$ cat config.mk
export PLATFORM = ihp-sg13g2
export DESIGN_NAME = button_debounce
export DESIGN_NICKNAME = d
export VERILOG_FILES = /design/src/rtl/button_debounce_pkg.sv /design/src/rtl/sync_2ff.sv /design/src/rtl/button_debounce.sv
export SDC_FILE = /design/constraint.sdc
export NUM_CORES = 1
export LEC_CHECK = 0
export ABC_CLOCK_PERIOD_IN_PS = 1550
export BUFFER_PORTS_ARGS = -buffer_cell sg13g2_buf_2
export CORE_AREA = 18 18 81 84
export CTS_CLUSTER_DIAMETER = 80
export DETAILED_ROUTE_END_ITERATION = 10
export DIE_AREA = 0 0 99 102
export GPL_ROUTABILITY_DRIVEN = 0
export PLACE_DENSITY = 0.84
export SETUP_SLACK_MARGIN = 0.5
export SLEW_MARGIN = 0
export SYNTH_ARGS = -nofsm -noshare
export SYNTH_HDL_FRONTEND = slang
export SYNTH_SLANG_ARGS = --single-unit
export TNS_END_PERCENT = 5
$ cat constraint.sdc
create_clock -name clk -period 1.55 [get_ports clk]
set_input_delay 0.0775 -clock clk [delete_from_list [all_inputs] [get_ports clk]]
set_output_delay 0.0775 -clock clk [all_outputs]
set_load 0.005 [all_outputs]
$ cat src/rtl/button_debounce_pkg.sv
// rtl/button_debounce_pkg.sv - shared input-stage constants and debounce state encodings
package button_debounce_pkg;

  localparam int STABLE_CYCLES_DEFAULT = 50000;

  typedef enum logic [1:0] {
    STABLE_LO = 2'b00,
    CHK_HI    = 2'b01,
    STABLE_HI = 2'b10,
    CHK_LO    = 2'b11
  } deb_state_t;

endpackage

$ cat src/rtl/sync_2ff.sv
// rtl/sync_2ff.sv - two-flop synchronizer for asynchronous single-bit inputs
module sync_2ff (
  input  logic clk,
  input  logic rst,
  input  logic d,
  output logic q
);

  logic meta;

  always_ff @(posedge clk or negedge rst) begin
    if (!rst) begin
      meta <= 1'b0;
      q    <= 1'b0;
    end else begin
      meta <= d;
      q    <= meta;
    end
  end

endmodule

$ cat src/rtl/button_debounce.sv
// rtl/button_debounce.sv - push-button debouncer: out follows in once the synchronized
// level has held for STABLE_CYCLES consecutive clocks
module button_debounce
  import button_debounce_pkg::*;
#(
  parameter int STABLE_CYCLES = STABLE_CYCLES_DEFAULT
) (
  input  logic clk,
  input  logic rst,
  input  logic in,
  output logic out
);

  localparam int CW = $clog2(STABLE_CYCLES);
  localparam logic [CW-1:0] CNT_LAST = CW'(STABLE_CYCLES - 1);

  logic          s;
  deb_state_t    state;
  logic [CW-1:0] cnt;

  sync_2ff u_sync (
    .clk (clk),
    .rst (rst),
    .d   (in),
    .q   (s)
  );

  // cnt only ever runs inside CHK_*, and is cleared on every entry and exit,
  // so it tops out at CNT_LAST and never wraps.
  always_ff @(posedge clk or negedge rst) begin
    if (!rst) begin
      state <= STABLE_LO;
      cnt   <= '0;
      out   <= 1'b0;
    end else begin
      case (state)
        STABLE_LO: begin
          if (s) begin
            state <= CHK_HI;
            cnt   <= '0;
          end
        end
        CHK_HI: begin
          if (!s) begin
            state <= STABLE_LO;
            cnt   <= '0;
          end else if (cnt == CNT_LAST) begin
            state <= STABLE_HI;
            cnt   <= '0;
            out   <= 1'b1;
          end else begin
            cnt <= cnt + 1'b1;
          end
        end
        STABLE_HI: begin
          if (!s) begin
            state <= CHK_LO;
            cnt   <= '0;
          end
        end
        CHK_LO: begin
          if (s) begin
            state <= STABLE_HI;
            cnt   <= '0;
          end else if (cnt == CNT_LAST) begin
            state <= STABLE_LO;
            cnt   <= '0;
            out   <= 1'b0;
          end else begin
            cnt <= cnt + 1'b1;
          end
        end
        default: begin
          state <= STABLE_LO;
          cnt   <= '0;
          out   <= 1'b0;
        end
      endcase
    end
  end

endmodule

$ cat ihp-sg13g2_excerpts/config.mk
# Excerpt of ihp-sg13g2/config.mk
# The design's config.mk overrides what is set with ?=.
export DONT_USE_CELLS += \
sg13g2_lgcp_1 \
sg13g2_sighold \
sg13g2_slgcp_1 \
sg13g2_dfrbp_2
export MIN_ROUTING_LAYER    ?= Metal2
export MAX_ROUTING_LAYER    ?= Metal5
$ cat ihp-sg13g2_excerpts/tech.lef
# Excerpt of ihp-sg13g2/lef/sg13g2_tech.lef
LAYER Metal1
  TYPE ROUTING ;
  DIRECTION HORIZONTAL ;
  PITCH 0.42 ;
  WIDTH 0.16 ;
END Metal1
LAYER Metal2
  TYPE ROUTING ;
  DIRECTION VERTICAL ;
  PITCH 0.48 ;
  WIDTH 0.20 ;
END Metal2
LAYER Metal3
  TYPE ROUTING ;
  DIRECTION HORIZONTAL ;
  PITCH 0.42 ;
  WIDTH 0.20 ;
END Metal3
LAYER Metal4
  TYPE ROUTING ;
  DIRECTION VERTICAL ;
  PITCH 0.48 ;
  WIDTH 0.20 ;
END Metal4
LAYER Metal5
  TYPE ROUTING ;
  DIRECTION HORIZONTAL ;
  PITCH 0.42 ;
  WIDTH 0.20 ;
END Metal5
# Excerpt of ihp-sg13g2/lef/sg13g2_stdcell.lef
SITE CoreSite
  CLASS CORE ;
  SIZE 0.48 BY 3.78 ;
END CoreSite
$ cat ihp-sg13g2_excerpts/setRC.tcl
# Excerpt of ihp-sg13g2/setRC.tcl
# Resistance in kohm and capacitance in pF, per um of wire. Final timing uses extracted values instead.
set_layer_rc -layer Metal2 -resistance 2.53519E-03 -capacitance 1.69121E-04
set_layer_rc -layer Metal3 -resistance 1.54329E-03 -capacitance 1.82832E-04
set_layer_rc -layer Metal4 -resistance 6.31424E-04 -capacitance 1.66454E-04
set_layer_rc -layer Metal5 -resistance 6.84051E-04 -capacitance 8.57431E-05
set_wire_rc -signal -resistance 2.07259E-03 -capacitance 1.73072E-04
set_wire_rc -clock -resistance 2.48603E-03 -capacitance 1.44812E-04
$ cat ihp-sg13g2_excerpts/cells.lib
/* An excerpt, not the whole library; the values are those that the flow read. Cells: for some kinds
   of gate, the type with the most total area after synthesis (run 1). Some cells of the worst setup
   path after layout (run 1) are included. Delay tables are given for some arcs of that path.
   Everything else is left out. */
/* ihp-sg13g2/lib/sg13g2_stdcell_typ_1p20V_25C.lib */
library (sg13g2_stdcell_typ_1p20V_25C) {
  delay_model : table_lookup;
  capacitive_load_unit (1,pf);
  leakage_power_unit : "1pW";
  time_unit : "1ns";
  voltage_unit : "1V";
  nom_temperature : 25;
  nom_voltage : 1.2;
  operating_conditions (sg13g2_stdcell_typ_1p20V_25C) {
    process : 1;
    temperature : 25;
    voltage : 1.2;
  }
  lu_table_template (TIMING_DELAY_7x7ds1) {
    variable_1 : input_net_transition;
    variable_2 : total_output_net_capacitance;
  }
  cell (sg13g2_a21o_1) {
    area : 12.7008;
    cell_leakage_power : 158.296;
    pin (X) {
      direction : "output";
      function : "((A1*A2)+B1)";
      max_capacitance : 0.3;
    }
    pin (A1) {
      direction : "input";
      capacitance : 0.00271758;
    }
    pin (A2) {
      direction : "input";
      capacitance : 0.00280734;
    }
    pin (B1) {
      direction : "input";
      capacitance : 0.00263163;
    }
  }
  cell (sg13g2_and2_1) {
    area : 9.072;
    pin (X) {
      direction : "output";
      function : "(A*B)";
      max_capacitance : 0.3;
      timing () {
        related_pin : "B";
        timing_sense : positive_unate;
        timing_type : combinational;
        cell_rise (TIMING_DELAY_7x7ds1) {
          index_1 ("0.0186, 0.0966, 0.174, 0.3294, 0.6408, 1.263, 2.5074");
          index_2 ("0.001, 0.0234, 0.039, 0.0648, 0.108, 0.18, 0.3");
          values ( \
            "0.0708644, 0.139707, 0.183297, 0.254913, 0.374553, 0.573992, 0.906072", \
            "0.101782, 0.171414, 0.21506, 0.286705, 0.406499, 0.60576, 0.938076", \
            "0.12286, 0.19369, 0.237393, 0.309169, 0.428788, 0.628273, 0.960245", \
            "0.153264, 0.226618, 0.270243, 0.341977, 0.461873, 0.661303, 0.993491", \
            "0.194895, 0.275986, 0.319144, 0.390797, 0.510158, 0.709518, 1.04161", \
            "0.249501, 0.343695, 0.388548, 0.460117, 0.57928, 0.778562, 1.11102", \
            "0.321032, 0.436225, 0.485923, 0.559083, 0.679413, 0.879465, 1.2122" \
          );
        }
      }
    }
    pin (A) {
      direction : "input";
      capacitance : 0.00254256;
    }
    pin (B) {
      direction : "input";
      capacitance : 0.00253612;
    }
  }
  cell (sg13g2_dfrbpq_1) {
    area : 48.9888;
    cell_leakage_power : 510.516;
    pin (Q) {
      direction : "output";
      function : "IQ";
      max_capacitance : 0.3;
      timing () {
        related_pin : "CLK";
        timing_sense : non_unate;
        timing_type : rising_edge;
        cell_rise (TIMING_DELAY_7x7ds1) {
          index_1 ("0.0186, 0.0966, 0.174, 0.3294, 0.6408, 1.263, 2.5074");
          index_2 ("0.001, 0.0234, 0.039, 0.0648, 0.108, 0.18, 0.3");
          values ( \
            "0.156312, 0.221556, 0.264872, 0.336742, 0.456284, 0.655461, 0.98727", \
            "0.193883, 0.259702, 0.303134, 0.374646, 0.494267, 0.693571, 1.02603", \
            "0.219552, 0.28525, 0.328671, 0.400172, 0.519756, 0.718981, 1.05283", \
            "0.258003, 0.323679, 0.367198, 0.438686, 0.558207, 0.75734, 1.0894", \
            "0.313349, 0.378983, 0.422406, 0.494019, 0.613563, 0.812697, 1.14462", \
            "0.389671, 0.455303, 0.498808, 0.570266, 0.689911, 0.889149, 1.22102", \
            "0.492522, 0.55849, 0.601935, 0.673454, 0.793027, 0.992345, 1.32417" \
          );
        }
      }
    }
    pin (CLK) {
      direction : "input";
      capacitance : 0.00276968;
    }
    pin (D) {
      direction : "input";
      capacitance : 0.00141962;
    }
    pin (RESET_B) {
      direction : "input";
      capacitance : 0.00508666;
    }
    ff (IQ,IQN) {
      clear : "RESET_B'";
      clocked_on : "CLK";
      next_state : "D";
    }
  }
  cell (sg13g2_nand3_1) {
    area : 9.072;
    cell_leakage_power : 87.1848;
    pin (Y) {
      direction : "output";
      function : "!(A*B*C)";
      max_capacitance : 0.3;
    }
    pin (A) {
      direction : "input";
      capacitance : 0.00287977;
    }
    pin (B) {
      direction : "input";
      capacitance : 0.00300949;
    }
    pin (C) {
      direction : "input";
      capacitance : 0.00297917;
    }
  }
  cell (sg13g2_nor4_2) {
    area : 21.7728;
    cell_leakage_power : 199.535;
    pin (Y) {
      direction : "output";
      function : "!(A+B+C+D)";
      max_capacitance : 0.6;
    }
    pin (A) {
      direction : "input";
      capacitance : 0.00575888;
    }
    pin (B) {
      direction : "input";
      capacitance : 0.00571716;
    }
    pin (C) {
      direction : "input";
      capacitance : 0.00567206;
    }
    pin (D) {
      direction : "input";
      capacitance : 0.00553397;
    }
  }
  cell (sg13g2_o21ai_1) {
    area : 9.072;
    cell_leakage_power : 126.64;
    pin (Y) {
      direction : "output";
      function : "!((A1+A2)*B1)";
      max_capacitance : 0.3;
    }
    pin (A1) {
      direction : "input";
      capacitance : 0.00337155;
    }
    pin (A2) {
      direction : "input";
      capacitance : 0.0033406;
    }
    pin (B1) {
      direction : "input";
      capacitance : 0.00320963;
    }
  }
}
# Cells and area after synthesis (run 1), for the excerpt's cell types

Instances and area:

| cell             | number | area of all instances (um^2) |
|---|---|---|
| dfrbpq_1         | 21     | 1028.8 |
| o21ai_1          | 22     | 199.6 |
| nand3_1          | 10     | 90.7 |
| a21o_1           | 7      | 88.9 |
| nor4_2           | 3      | 65.3 |
| and2_1           | 4      | 36.3 |
| other types (19) | 59     | 540.7 |
| all cells        | 126    | 2050.2 |

# Worst setup path after layout (run 1), arc by arc

Extracted parasitics: loads include the wires, and delays are computed at the effective capacitance, not at the whole load.

Path type: reg2reg
Clock arrival at the launching flip-flop: 0.2059 ns

Arcs:

| cell     | arc    | edges      | input wire delay (ns) | input transition (ns) | load capacitance (pF) | arc delay (ns) |
|---|---|---|---|---|---|---|
| dfrbpq_1 | CLK->Q | rise->rise | 0.0000                | 0.0702                | 0.0320                | 0.2704 |
| nand4_1  | A->Y   | rise->fall | 0.0001                | 0.1352                | 0.0153                | 0.2161 |
| nor3_2   | C->Y   | fall->rise | 0.0002                | 0.2051                | 0.0196                | 0.1844 |
| and2_1   | B->X   | rise->rise | 0.0002                | 0.1731                | 0.0141                | 0.1640 |
| nand4_1  | D->Y   | rise->fall | 0.0001                | 0.0702                | 0.0054                | 0.1353 |
| o21ai_1  | B1->Y  | fall->rise | 0.0000                | 0.1066                | 0.0030                | 0.0605 |

Data arrival time: 1.2372 ns
Required time: 1.6266 ns
Setup slack: 0.3893 ns

==> results of run 1 <==
## worst paths after layout
path | to | slack [ns]
max | cnt[15]$_DFFE_PN0P_ | 0.39
min | cnt[0]$_DFFE_PN0P_ | 0.11
max reg2reg | cnt[15]$_DFFE_PN0P_ | 0.39
min reg2reg | u_sync.q$_DFF_PN0_ | 0.21
max in group asynchronous | state[0]$_DFFE_PN0P_ | 1.13
min in group clk | u_sync.q$_DFF_PN0_ | 0.21
## per-stage QoR
step                      power [µW]  hold slack (ns)  worst slack, ns  cells
after floorplan                  772            0.110            0.501    126
final                            973            0.108            0.389    149
after global placement           786            0.169            0.326    130
after detailed placement         787            0.169            0.244    130
after CTS                        971            0.108            0.383    147
after global routing             998            0.101            0.275    149
## critical path, stage by stage (launching register included)
cell and delay (ns):
dfrbpq_1 0.27, nand4_1 0.22, nor3_2 0.18, and2_1 0.16, nand4_1 0.14, o21ai_1 0.06
## synth_stat cells, drive strengths merged
cell	instances	area share
nand3	10	0.044
nand2b	1	0.0044
nor2	5	0.018
a22oi	1	0.0053
nand2	11	0.039
nor3	6	0.034
nor4	5	0.042
xor2	2	0.014
nand3b	1	0.0062
and3	1	0.0062
nand4	5	0.027
and4	1	0.0071
o21ai	22	0.097
a21o	8	0.050
a21oi	7	0.034
or2	3	0.013
buf	4	0.018
and2	4	0.018
inv	8	0.021
dfrbpq	21	0.50
## cells by family after synthesis
group	share of synthesized area
flip-flops	0.502
AO/OA/AOI/OAI	0.187
buffers and inverters	0.0389
XOR/XNOR	0.0142
AND/OR/NAND/NOR	0.258
## timing repair
item,in CTS,in global routing
pin swaps,6,2
resized for setup,4,0
hold endpoints to repair,1,0
setup buffers,8,2
hold buffers,1,0
setup endpoints to repair,16,19
## per-layer routing
layer | GRT usage | share of wire | wire (µm) | vias to the layer above
Metal1 | - | - | - | 511
Metal2 | 0.135 | 0.52 | 1800 | 465
Metal3 | 0.0814 | 0.42 | 1440 | 46
Metal4 | 0.00188 | 0.060 | 208 | 0
Metal5 | 0 | 0 | 0 | -
## flip-flops by register name, indices dropped and copies added (netlist names)
signal       cells
cnt             16
u_sync.q         1
u_sync.meta      1
out              1
state            2
## cell type report
| cell class | count | area [µm²] |
|---|---|---|
| fillers | 215 | 1760 |
| flip-flops and latches | 21 | 1040 |
| multi-input cells | 93 | 945 |
| repair buffers | 19 | 163 |
| clock buffers | 5 | 45.4 |
| inverters | 8 | 43.5 |
| clock inverters | 3 | 16.3 |
## power by group through the flow
stage / clock network [µW] / logic, µW / registers, µW
6_report: 193 / 43.1 / 737
3_3_place_gp: 0 / 33.6 / 752
4_1_cts: 194 / 41.4 / 736
3_5_place_dp: 0 / 34.0 / 753
2_1_floorplan: 0 / 19.8 / 752
5_1_grt: 214 / 47.5 / 736
==> reports/qor.csv, run 1 <==
metric;value;unit
area grow syn2layout;9.73;%
Internal Pwr Total;817;µW
Worst-Skew Late Latency;0.21;ns
Slew HR;0.908;
gr ovfl total;0;
HP Class;input port to asynchronous set/reset pin;
drt wl/cell;23.2;µm
most frequent cells in the layout;o21ai_1, dfrbpq_1, buf_1;
CTS Buf Count;5;
outcome;finished clean;
Routed WL;3460;µm
Die Height;102;µm
post-route cell area;0.00225;mm²
first-pass GRT wire length;5930;µm
gr usage total;0.0533;
RSZ-0062 raised after global routing;true;
ANT nets after route;0;
Fmax;862;MHz
Cell Area, Synth;0.00205;mm²
Critical Path Start Type;register;
nets@finish;151;
Sw Share;0.160;
Comb pwr share;0.044;
initial antenna violation count;0;
Avg Cell Area, Syn;16.3;µm²
Slew @ Worst Pin;0.231;ns
Initial Utilization;0.511;
PD cells;432;mW/mm²
clk root buf;buf_2;
total die area;0.0101;mm²
WP data arrival;1.24;ns
Yosys cell types;25;
Post-Syn Instances;126;
final critical-path required period;1.16;ns
fin. max-slew vios;0;
post-route core utilization;0.561;
Die X;99;µm
Max FO, Critical Path;6;
largest net degree at the start of global routing;9;
CP required;1.63;ns
max-cap violation count;0;
Max VDD drop;4.28;mV
register area share after synthesis;0.502;
Core ar.;0.00401;mm²
Clk pin slew, worst setup/hold paths;0.07;ns
YS warnings;1;
WS Path Type;register to register;
CTS sink count;21;
Pleak;0.121;µW
IO buf count;3;
dpl cell area;0.00208;mm²
clock skew;0.00767;ns
setup TNS;0;ns
Final Hold Vio Count;0;
#FFs+latches synth;21;
TAP cells;0;
CTS tree;done;
vias;1022;
max-fanout violation count;0;
Reg power frac;0.757;
Initial DRC Count;128;
CP startpoint;cnt[7]$_DFFE_PN0P_;
Antenna diodes;0;
Pre-antenna DRT Iters;4;
CTS max path bufs;2;
Ports;4;
vias per cell;6.86;
vias in the first global route;1018;
final worst-path cycle share;0.749;
Final Setup Violations;0;
Clk pwr share;0.199;
RR Startpoint;cnt[7]$_DFFE_PN0P_;
most common cell after layout, fill and taps aside;o21ai_1;
reg2reg path depth;5;
Syn Nets;129;
DP HPWL;2340;µm
switching power;156;µW
layout cell share with drive strength beyond 1;0.154;
Rows;17;
htree depth;2;
DRC viols;0;
CP endpoint kind;register;
(Power assumes the default switching activity.)
==> run 2, diff against run 1 <==
Settings changed: ABC_CLOCK_PERIOD_IN_PS 1550 to 1000, PLACE_DENSITY 0.84 to 0.86.
Clock period 1.55 ns to 1 ns, I/O delays scaled along.
==> run 2 against run 1 <==
Effect of this change: the run now ends with setup timing unresolved; non-clock buffer count rose by 30; via count rose by 14%; flip-flop and latch count did not move; clock skew fell by 0.0010 ns; critical path depth rose by 1; worst hold slack got worse by 0.019 ns.
==> reports/qor.csv, run 2 (synthesized netlist as in run 1, its figures left out) <==
metric;value;unit;change
outcome;finished with violations;;was finished clean
failing checks;setup timing;;
WP data arrival;1.18;ns;was 1.24 ns
drt wl/cell;23.2;µm;about the same
largest net degree at the start of global routing;9;;unchanged
CP endpoint kind;register;;unchanged
Worst-Skew Late Latency;0.20;ns;was 0.21 ns
Ports;4;;unchanged
TAP cells;0;;unchanged
Clk pwr share;0.192;;was 0.199
max FFs per register;16;;unchanged
setup TNS;-0.841;ns;was 0 ns
DP HPWL;3000;µm;was 2340 µm
gr ovfl total;0;;unchanged
GR Util Metal2;0.165;;was 0.135
busiest grt layer;Metal2;;unchanged
dpl cell area;0.00237;mm²;was 0.00208 mm²
Final Setup Violations;16;;was 0
WS Path Type;register to register;;unchanged
Slew HR;0.907;;was 0.908
initial antenna violation count;0;;unchanged
Critical Path Start Type;register;;unchanged
final worst-path cycle share;1.10;;was 0.749
PD cells;588;mW/mm²;was 432 mW/mm²
total die area;0.0101;mm²;unchanged
CTS max path bufs;2;;unchanged
Internal Pwr Total;1290;µW;was 817 µW
Metal4 Usage GRT;0.00282;;was 0.00188
fin cells;179;;was 149
htree depth;2;;unchanged
Initial Utilization;0.511;;unchanged
post-route cell area;0.00260;mm²;was 0.00225 mm²
Initial DRC Count;83;;was 128
Slew @ Worst Pin;0.233;ns;was 0.231 ns
R2R Path End;cnt[13]$_DFFE_PN0P_;;was cnt[15]$_DFFE_PN0P_
vias per cell;6.50;;was 6.86
DRC viols;0;;unchanged
Max VDD drop;6.31;mV;was 4.28 mV
Pre-antenna DRT Iters;4;;unchanged
final critical-path required period;1.10;ns;was 1.16 ns
clk root buf;buf_2;;unchanged
IO buf count;3;;unchanged
area grow syn2layout;26.9;%;was 9.73%
Fmax;906;MHz;was 862 MHz
worst reg2reg setup slack;-0.10;ns;was 0.39 ns
Rows;17;;unchanged
vias;1164;;was 1022
CTS sink count;21;;unchanged
Die Height;102;µm;unchanged
RSZ-0062 raised after global routing;true;;unchanged
Min Hold Slack;0.0889;ns;was 0.108 ns
RR Startpoint;cnt[2]$_DFFE_PN0P_;;was cnt[7]$_DFFE_PN0P_
placed cells;165;;was 130
Final Hold Vio Count;0;;unchanged
Routed WL;4160;µm;was 3460 µm
Metal3 GRT Util;0.0829;;was 0.0814
max-fanout violation count;0;;unchanged
Sw Share;0.158;;was 0.160
HP Class;input port to asynchronous set/reset pin;;unchanged
vias in the first global route;1054;;was 1018
fin. max-slew vios;0;;unchanged
Max FO, Critical Path;4;;was 6
max-cap violation count;0;;unchanged
gr usage total;0.0604;;was 0.0533
Fill cells;193;;was 215
ANT nets after route;0;;unchanged
layout cell share with drive strength beyond 1;0.229;;was 0.154
Comb pwr share;0.063;;was 0.044
Pleak;0.105;µW;was 0.121 µW
final worst slack;-0.104;ns;was 0.389 ns
Clk pin slew, worst setup/hold paths;0.06;ns;was 0.07 ns
Die X;99;µm;unchanged
first-pass GRT wire length;6540;µm;was 5930 µm
CP required;1.07;ns;was 1.63 ns
switching power;242;µW;was 156 µW
reg2reg path depth;6;;was 5
Antenna diodes;0;;unchanged
most common cell after layout, fill and taps aside;buf_1;;was o21ai_1
top flop regs;cnt: 16 flops, state: 2 flops;;unchanged
CTS tree;done;;unchanged
clock skew;0.00664;ns;was 0.00767 ns
CTS Buf Count;5;;unchanged
Reg power frac;0.746;;was 0.757
most frequent cells in the layout;buf_1, o21ai_1, buf_2;;was o21ai_1, dfrbpq_1, buf_1
nets@finish;181;;was 151
Biggest register;cnt;;unchanged
Core ar.;0.00401;mm²;unchanged
[run 2: stage by stage]
| stage | total power (µW) | setup slack (ns) | util |
|---|---|---|---|
| 4_1_cts | 1520 | -0.0924 | 0.625 |
| 3_3_place_gp | 1230 | -0.0401 | 0.590 |
| 2_1_floorplan | 1200 | -0.0427 | - |
| 5_1_grt | 1580 | -0.200 | 0.649 |
| 6_report | 1530 | -0.104 | 0.649 |
| 3_5_place_dp | 1240 | -0.145 | 0.590 |
[run 2: per-layer routing]
metal / share of wire / vias to the layer above / wire length (µm)
Metal5: 0.0038 / - / 16
Metal4: 0.063 / 2 / 262
Metal3: 0.37 / 54 / 1530
Metal2: 0.56 / 535 / 2350
Metal1: - / 573 / -
[run 2: area by class of cell]
type	instances	area (µm²)	share of cell area
Clock buffer	5	45.4	0.0174
Multi-Input combinational cell	93	983	0.378
Inverter	8	43.5	0.0167
Timing Repair Buffer	49	472	0.181
Clock inverter	3	16.3	0.00628
Sequential cell	21	1040	0.400
[run 2: how the worst max path moves through the flow]
stage,startpoint,cells after the start,end
after floorplan,cnt[1]$_DFFE_PN0P_,6,cnt[9]$_DFFE_PN0P_
after global placement,cnt[3]$_DFFE_PN0P_,6,cnt[12]$_DFFE_PN0P_
after detailed placement,cnt[3]$_DFFE_PN0P_,6,cnt[13]$_DFFE_PN0P_
after CTS,cnt[2]$_DFFE_PN0P_,6,out$_DFFE_PN0P_
after global routing,cnt[2]$_DFFE_PN0P_,6,cnt[6]$_DFFE_PN0P_
final,cnt[2]$_DFFE_PN0P_,6,cnt[13]$_DFFE_PN0P_
[run 2: worst max-delay path: stages, from the launching register on]
cell,delay (ns)
dfrbpq_1,0.19
nand4_1,0.17
buf_2,0.15
nor4_2,0.17
buf_1,0.12
nand3_1,0.09
o21ai_1,0.10
[run 2: power groups by stage]
stage,logic (µW),clock network [µW],registers (µW)
after detailed placement,73.8,0,1160
after CTS,77.0,300,1140
after floorplan,30.7,0,1170
after global placement,70.0,0,1160
after global routing,103,344,1140
final,95.8,293,1140
[run 2: repair_timing]
| action | 4_1_cts | 5_1_grt |
|---|---|---|
| hold endpoints to repair | 1 | 0 |
| hold buffers | 1 | 0 |
| resized for setup | 6 | 13 |
| pin swaps | 9 | 6 |
| endpoints found under the setup margin | 20 | 20 |
| setup buffers | 5 | 0 |
==> run 3, diff against run 2 <==
Settings changed: CORE_AREA 18 18 81 84 to not set, CORE_UTILIZATION set to 35, DIE_AREA 0 0 99 102 to not set, PLACE_DENSITY 0.86 to 0.65, REMOVE_ABC_BUFFERS set to 1.
==> run 3 against run 2 <==
Effect of this change: the run still ends with setup timing unresolved; highest routed layer is now Metal4; sequential power about the same; worst hold slack improved by 0.016 ns; clock skew is 0.0023 ns lower; critical endpoint unchanged; maximum frequency decreased by 2.0%; worst setup slack worse by 0.023 ns.
==> reports/qor.csv, run 3 (synthesized netlist as in run 1, its figures left out) <==
metric;value;unit;change
outcome;finished with violations;;unchanged
failing checks;setup timing;;unchanged
max-fanout violation count;0;;unchanged
Critical Path Sink;cnt[13]$_DFFE_PN0P_;;unchanged
area grow syn2layout;22.7;%;was 26.9%
Biggest register;cnt;;unchanged
worst reg2reg setup slack;-0.13;ns;was -0.10 ns
Core ar.;0.00545;mm²;was 0.00401 mm²
ANT nets after route;0;;unchanged
placed cells;161;;was 165
RR Startpoint;cnt[1]$_DFFE_PN0P_;;was cnt[2]$_DFFE_PN0P_
most frequent cells in the layout;buf_1, o21ai_1, dfrbpq_1;;was buf_1, o21ai_1, buf_2
DRC viols;0;;unchanged
Ports;4;;unchanged
max-cap violation count;0;;unchanged
vias per cell;6.23;;was 6.50
final critical-path required period;1.13;ns;was 1.10 ns
fin cells;174;;was 179
max FFs per register;16;;unchanged
CTS sink count;21;;unchanged
IO buf count;3;;unchanged
Pleak;0.193;µW;was 0.105 µW
WL Metal4;264;µm;was 262 µm
final worst slack;-0.127;ns;was -0.104 ns
final worst-path cycle share;1.13;;was 1.10
gr usage total;0.0450;;was 0.0604
RSZ-0062 raised after global routing;true;;unchanged
most common cell after layout, fill and taps aside;buf_1;;unchanged
Metal2 wire length;2110;µm;was 2350 µm
fin. max-slew vios;0;;unchanged
initial antenna violation count;0;;unchanged
Critical Path Start Type;register;;unchanged
Max VDD drop;4.32;mV;was 6.31 mV
htree depth;2;;unchanged
Antenna diodes;0;;unchanged
layout cell share with drive strength beyond 1;0.213;;was 0.229
Fmax;888;MHz;was 906 MHz
TAP cells;0;;unchanged
clock skew;0.00433;ns;was 0.00664 ns
CP endpoint kind;register;;unchanged
total die area;0.0124;mm²;was 0.0101 mm²
Pre-antenna DRT Iters;4;;unchanged
CTS Buf Count;5;;unchanged
wire length on Metal3;1400;µm;was 1530 µm
reg2reg path depth;6;;unchanged
HP Class;input port to asynchronous set/reset pin;;unchanged
DP HPWL;2720;µm;was 3000 µm
Initial DRC Count;86;;was 83
Rows;19;;was 17
CP required;1.07;ns;about the same
clk root buf;buf_4;;was buf_2
R2R Path End;cnt[13]$_DFFE_PN0P_;;unchanged
Final Setup Violations;14;;was 16
gr ovfl total;0;;unchanged
Clk pin slew, worst setup/hold paths;0.04;ns;was 0.06 ns
WP data arrival;1.20;ns;was 1.18 ns
multi-input logic area;980;µm²;was 983 µm²
drt wl/cell;21.7;µm;was 23.2 µm
Final Hold Vio Count;0;;unchanged
setup TNS;-0.847;ns;was -0.841 ns
CTS max path bufs;2;;unchanged
Die Height;112;µm;was 102 µm
Max FO, Critical Path;6;;was 4
vias;1084;;was 1164
CTS tree;done;;unchanged
register area;0.00103;mm²;was 0.00104 mm²
Die X;112;µm;was 99 µm
nets@finish;176;;was 181
Initial Utilization;0.376;;was 0.511
Slew @ Worst Pin;0.198;ns;was 0.233 ns
first-pass GRT wire length;6060;µm;was 6540 µm
top flop regs;cnt: 16 flops, state: 2 flops;;unchanged
CP startpoint;cnt[1]$_DFFE_PN0P_;;was cnt[2]$_DFFE_PN0P_
WS Path Type;register to register;;unchanged
vias in the first global route;1022;;was 1054
Slew HR;0.921;;was 0.907
Fill cells;334;;was 193
largest net degree at the start of global routing;9;;unchanged
PD cells;642;mW/mm²;was 588 mW/mm²
Worst-Skew Late Latency;0.19;ns;was 0.20 ns
Routed WL;3780;µm;was 4160 µm
[run 3: worst min path at each step]
stage	start	end	slack (ns)
floorplan	in	u_sync.meta$_DFF_PN0_	0.08
global placement	in	u_sync.meta$_DFF_PN0_	0.14
detailed placement	in	u_sync.meta$_DFF_PN0_	0.14
CTS	rst	cnt[13]$_DFFE_PN0P_	0.10
global route	rst	cnt[13]$_DFFE_PN0P_	0.10
finish	rst	cnt[13]$_DFFE_PN0P_	0.10
[run 3: timing repair]
action | 4_1_cts | 5_1_grt
pin swaps | 13 | 9
setup buffers | 2 | 2
hold endpoints to repair | 1 | 0
setup endpoints to repair | 20 | 20
gates resized for setup | 9 | 7
hold buffers | 1 | 0
[run 3: power by group]
part / switching [µW] / internal [µW]
Combinational: 49.2 / 29.4
Clock: 195 / 193
Sequential: 4.99 / 1140
[run 3: cell type report]
| class | count | area share |
|---|---|---|
| Inverter | 8 | 0.0173 |
| Timing Repair Buffer | 44 | 0.146 |
| Clock buffer | 5 | 0.0289 |
| Sequential cell | 21 | 0.411 |
| Multi-Input combinational cell | 93 | 0.390 |
| Clock inverter | 3 | 0.00649 |
[run 3: per-stage QoR]
step                      hold WS (ns)  cell area (µm²)  setup WS (ns)  total power (µW)   util
after floorplan                 0.0822             2010         -0.339              1190      -
after global placement           0.141             2320        -0.0849              1230  0.426
after detailed placement         0.141             2320         -0.153              1230  0.426
after CTS                        0.104             2470         -0.126              1620  0.454
after global routing             0.101             2510         -0.204              1670  0.462
final                            0.104             2510         -0.127              1610  0.462
[run 3: worst max-delay path, cell delays in order, from the launching register on]
cell	delay [ns]
dfrbpq_2	0.19
nand4_1	0.16
buf_2	0.16
nor4_2	0.19
buf_2	0.13
nand3_1	0.09
o21ai_1	0.08
[run 3: per-layer routing]
metal   up-vias  part of all wire  GRT usage
Metal1      564                 -          -
Metal5        -                 0          0
Metal2      487              0.56      0.127
Metal3       33              0.37     0.0594
Metal4        0             0.070    0.00309
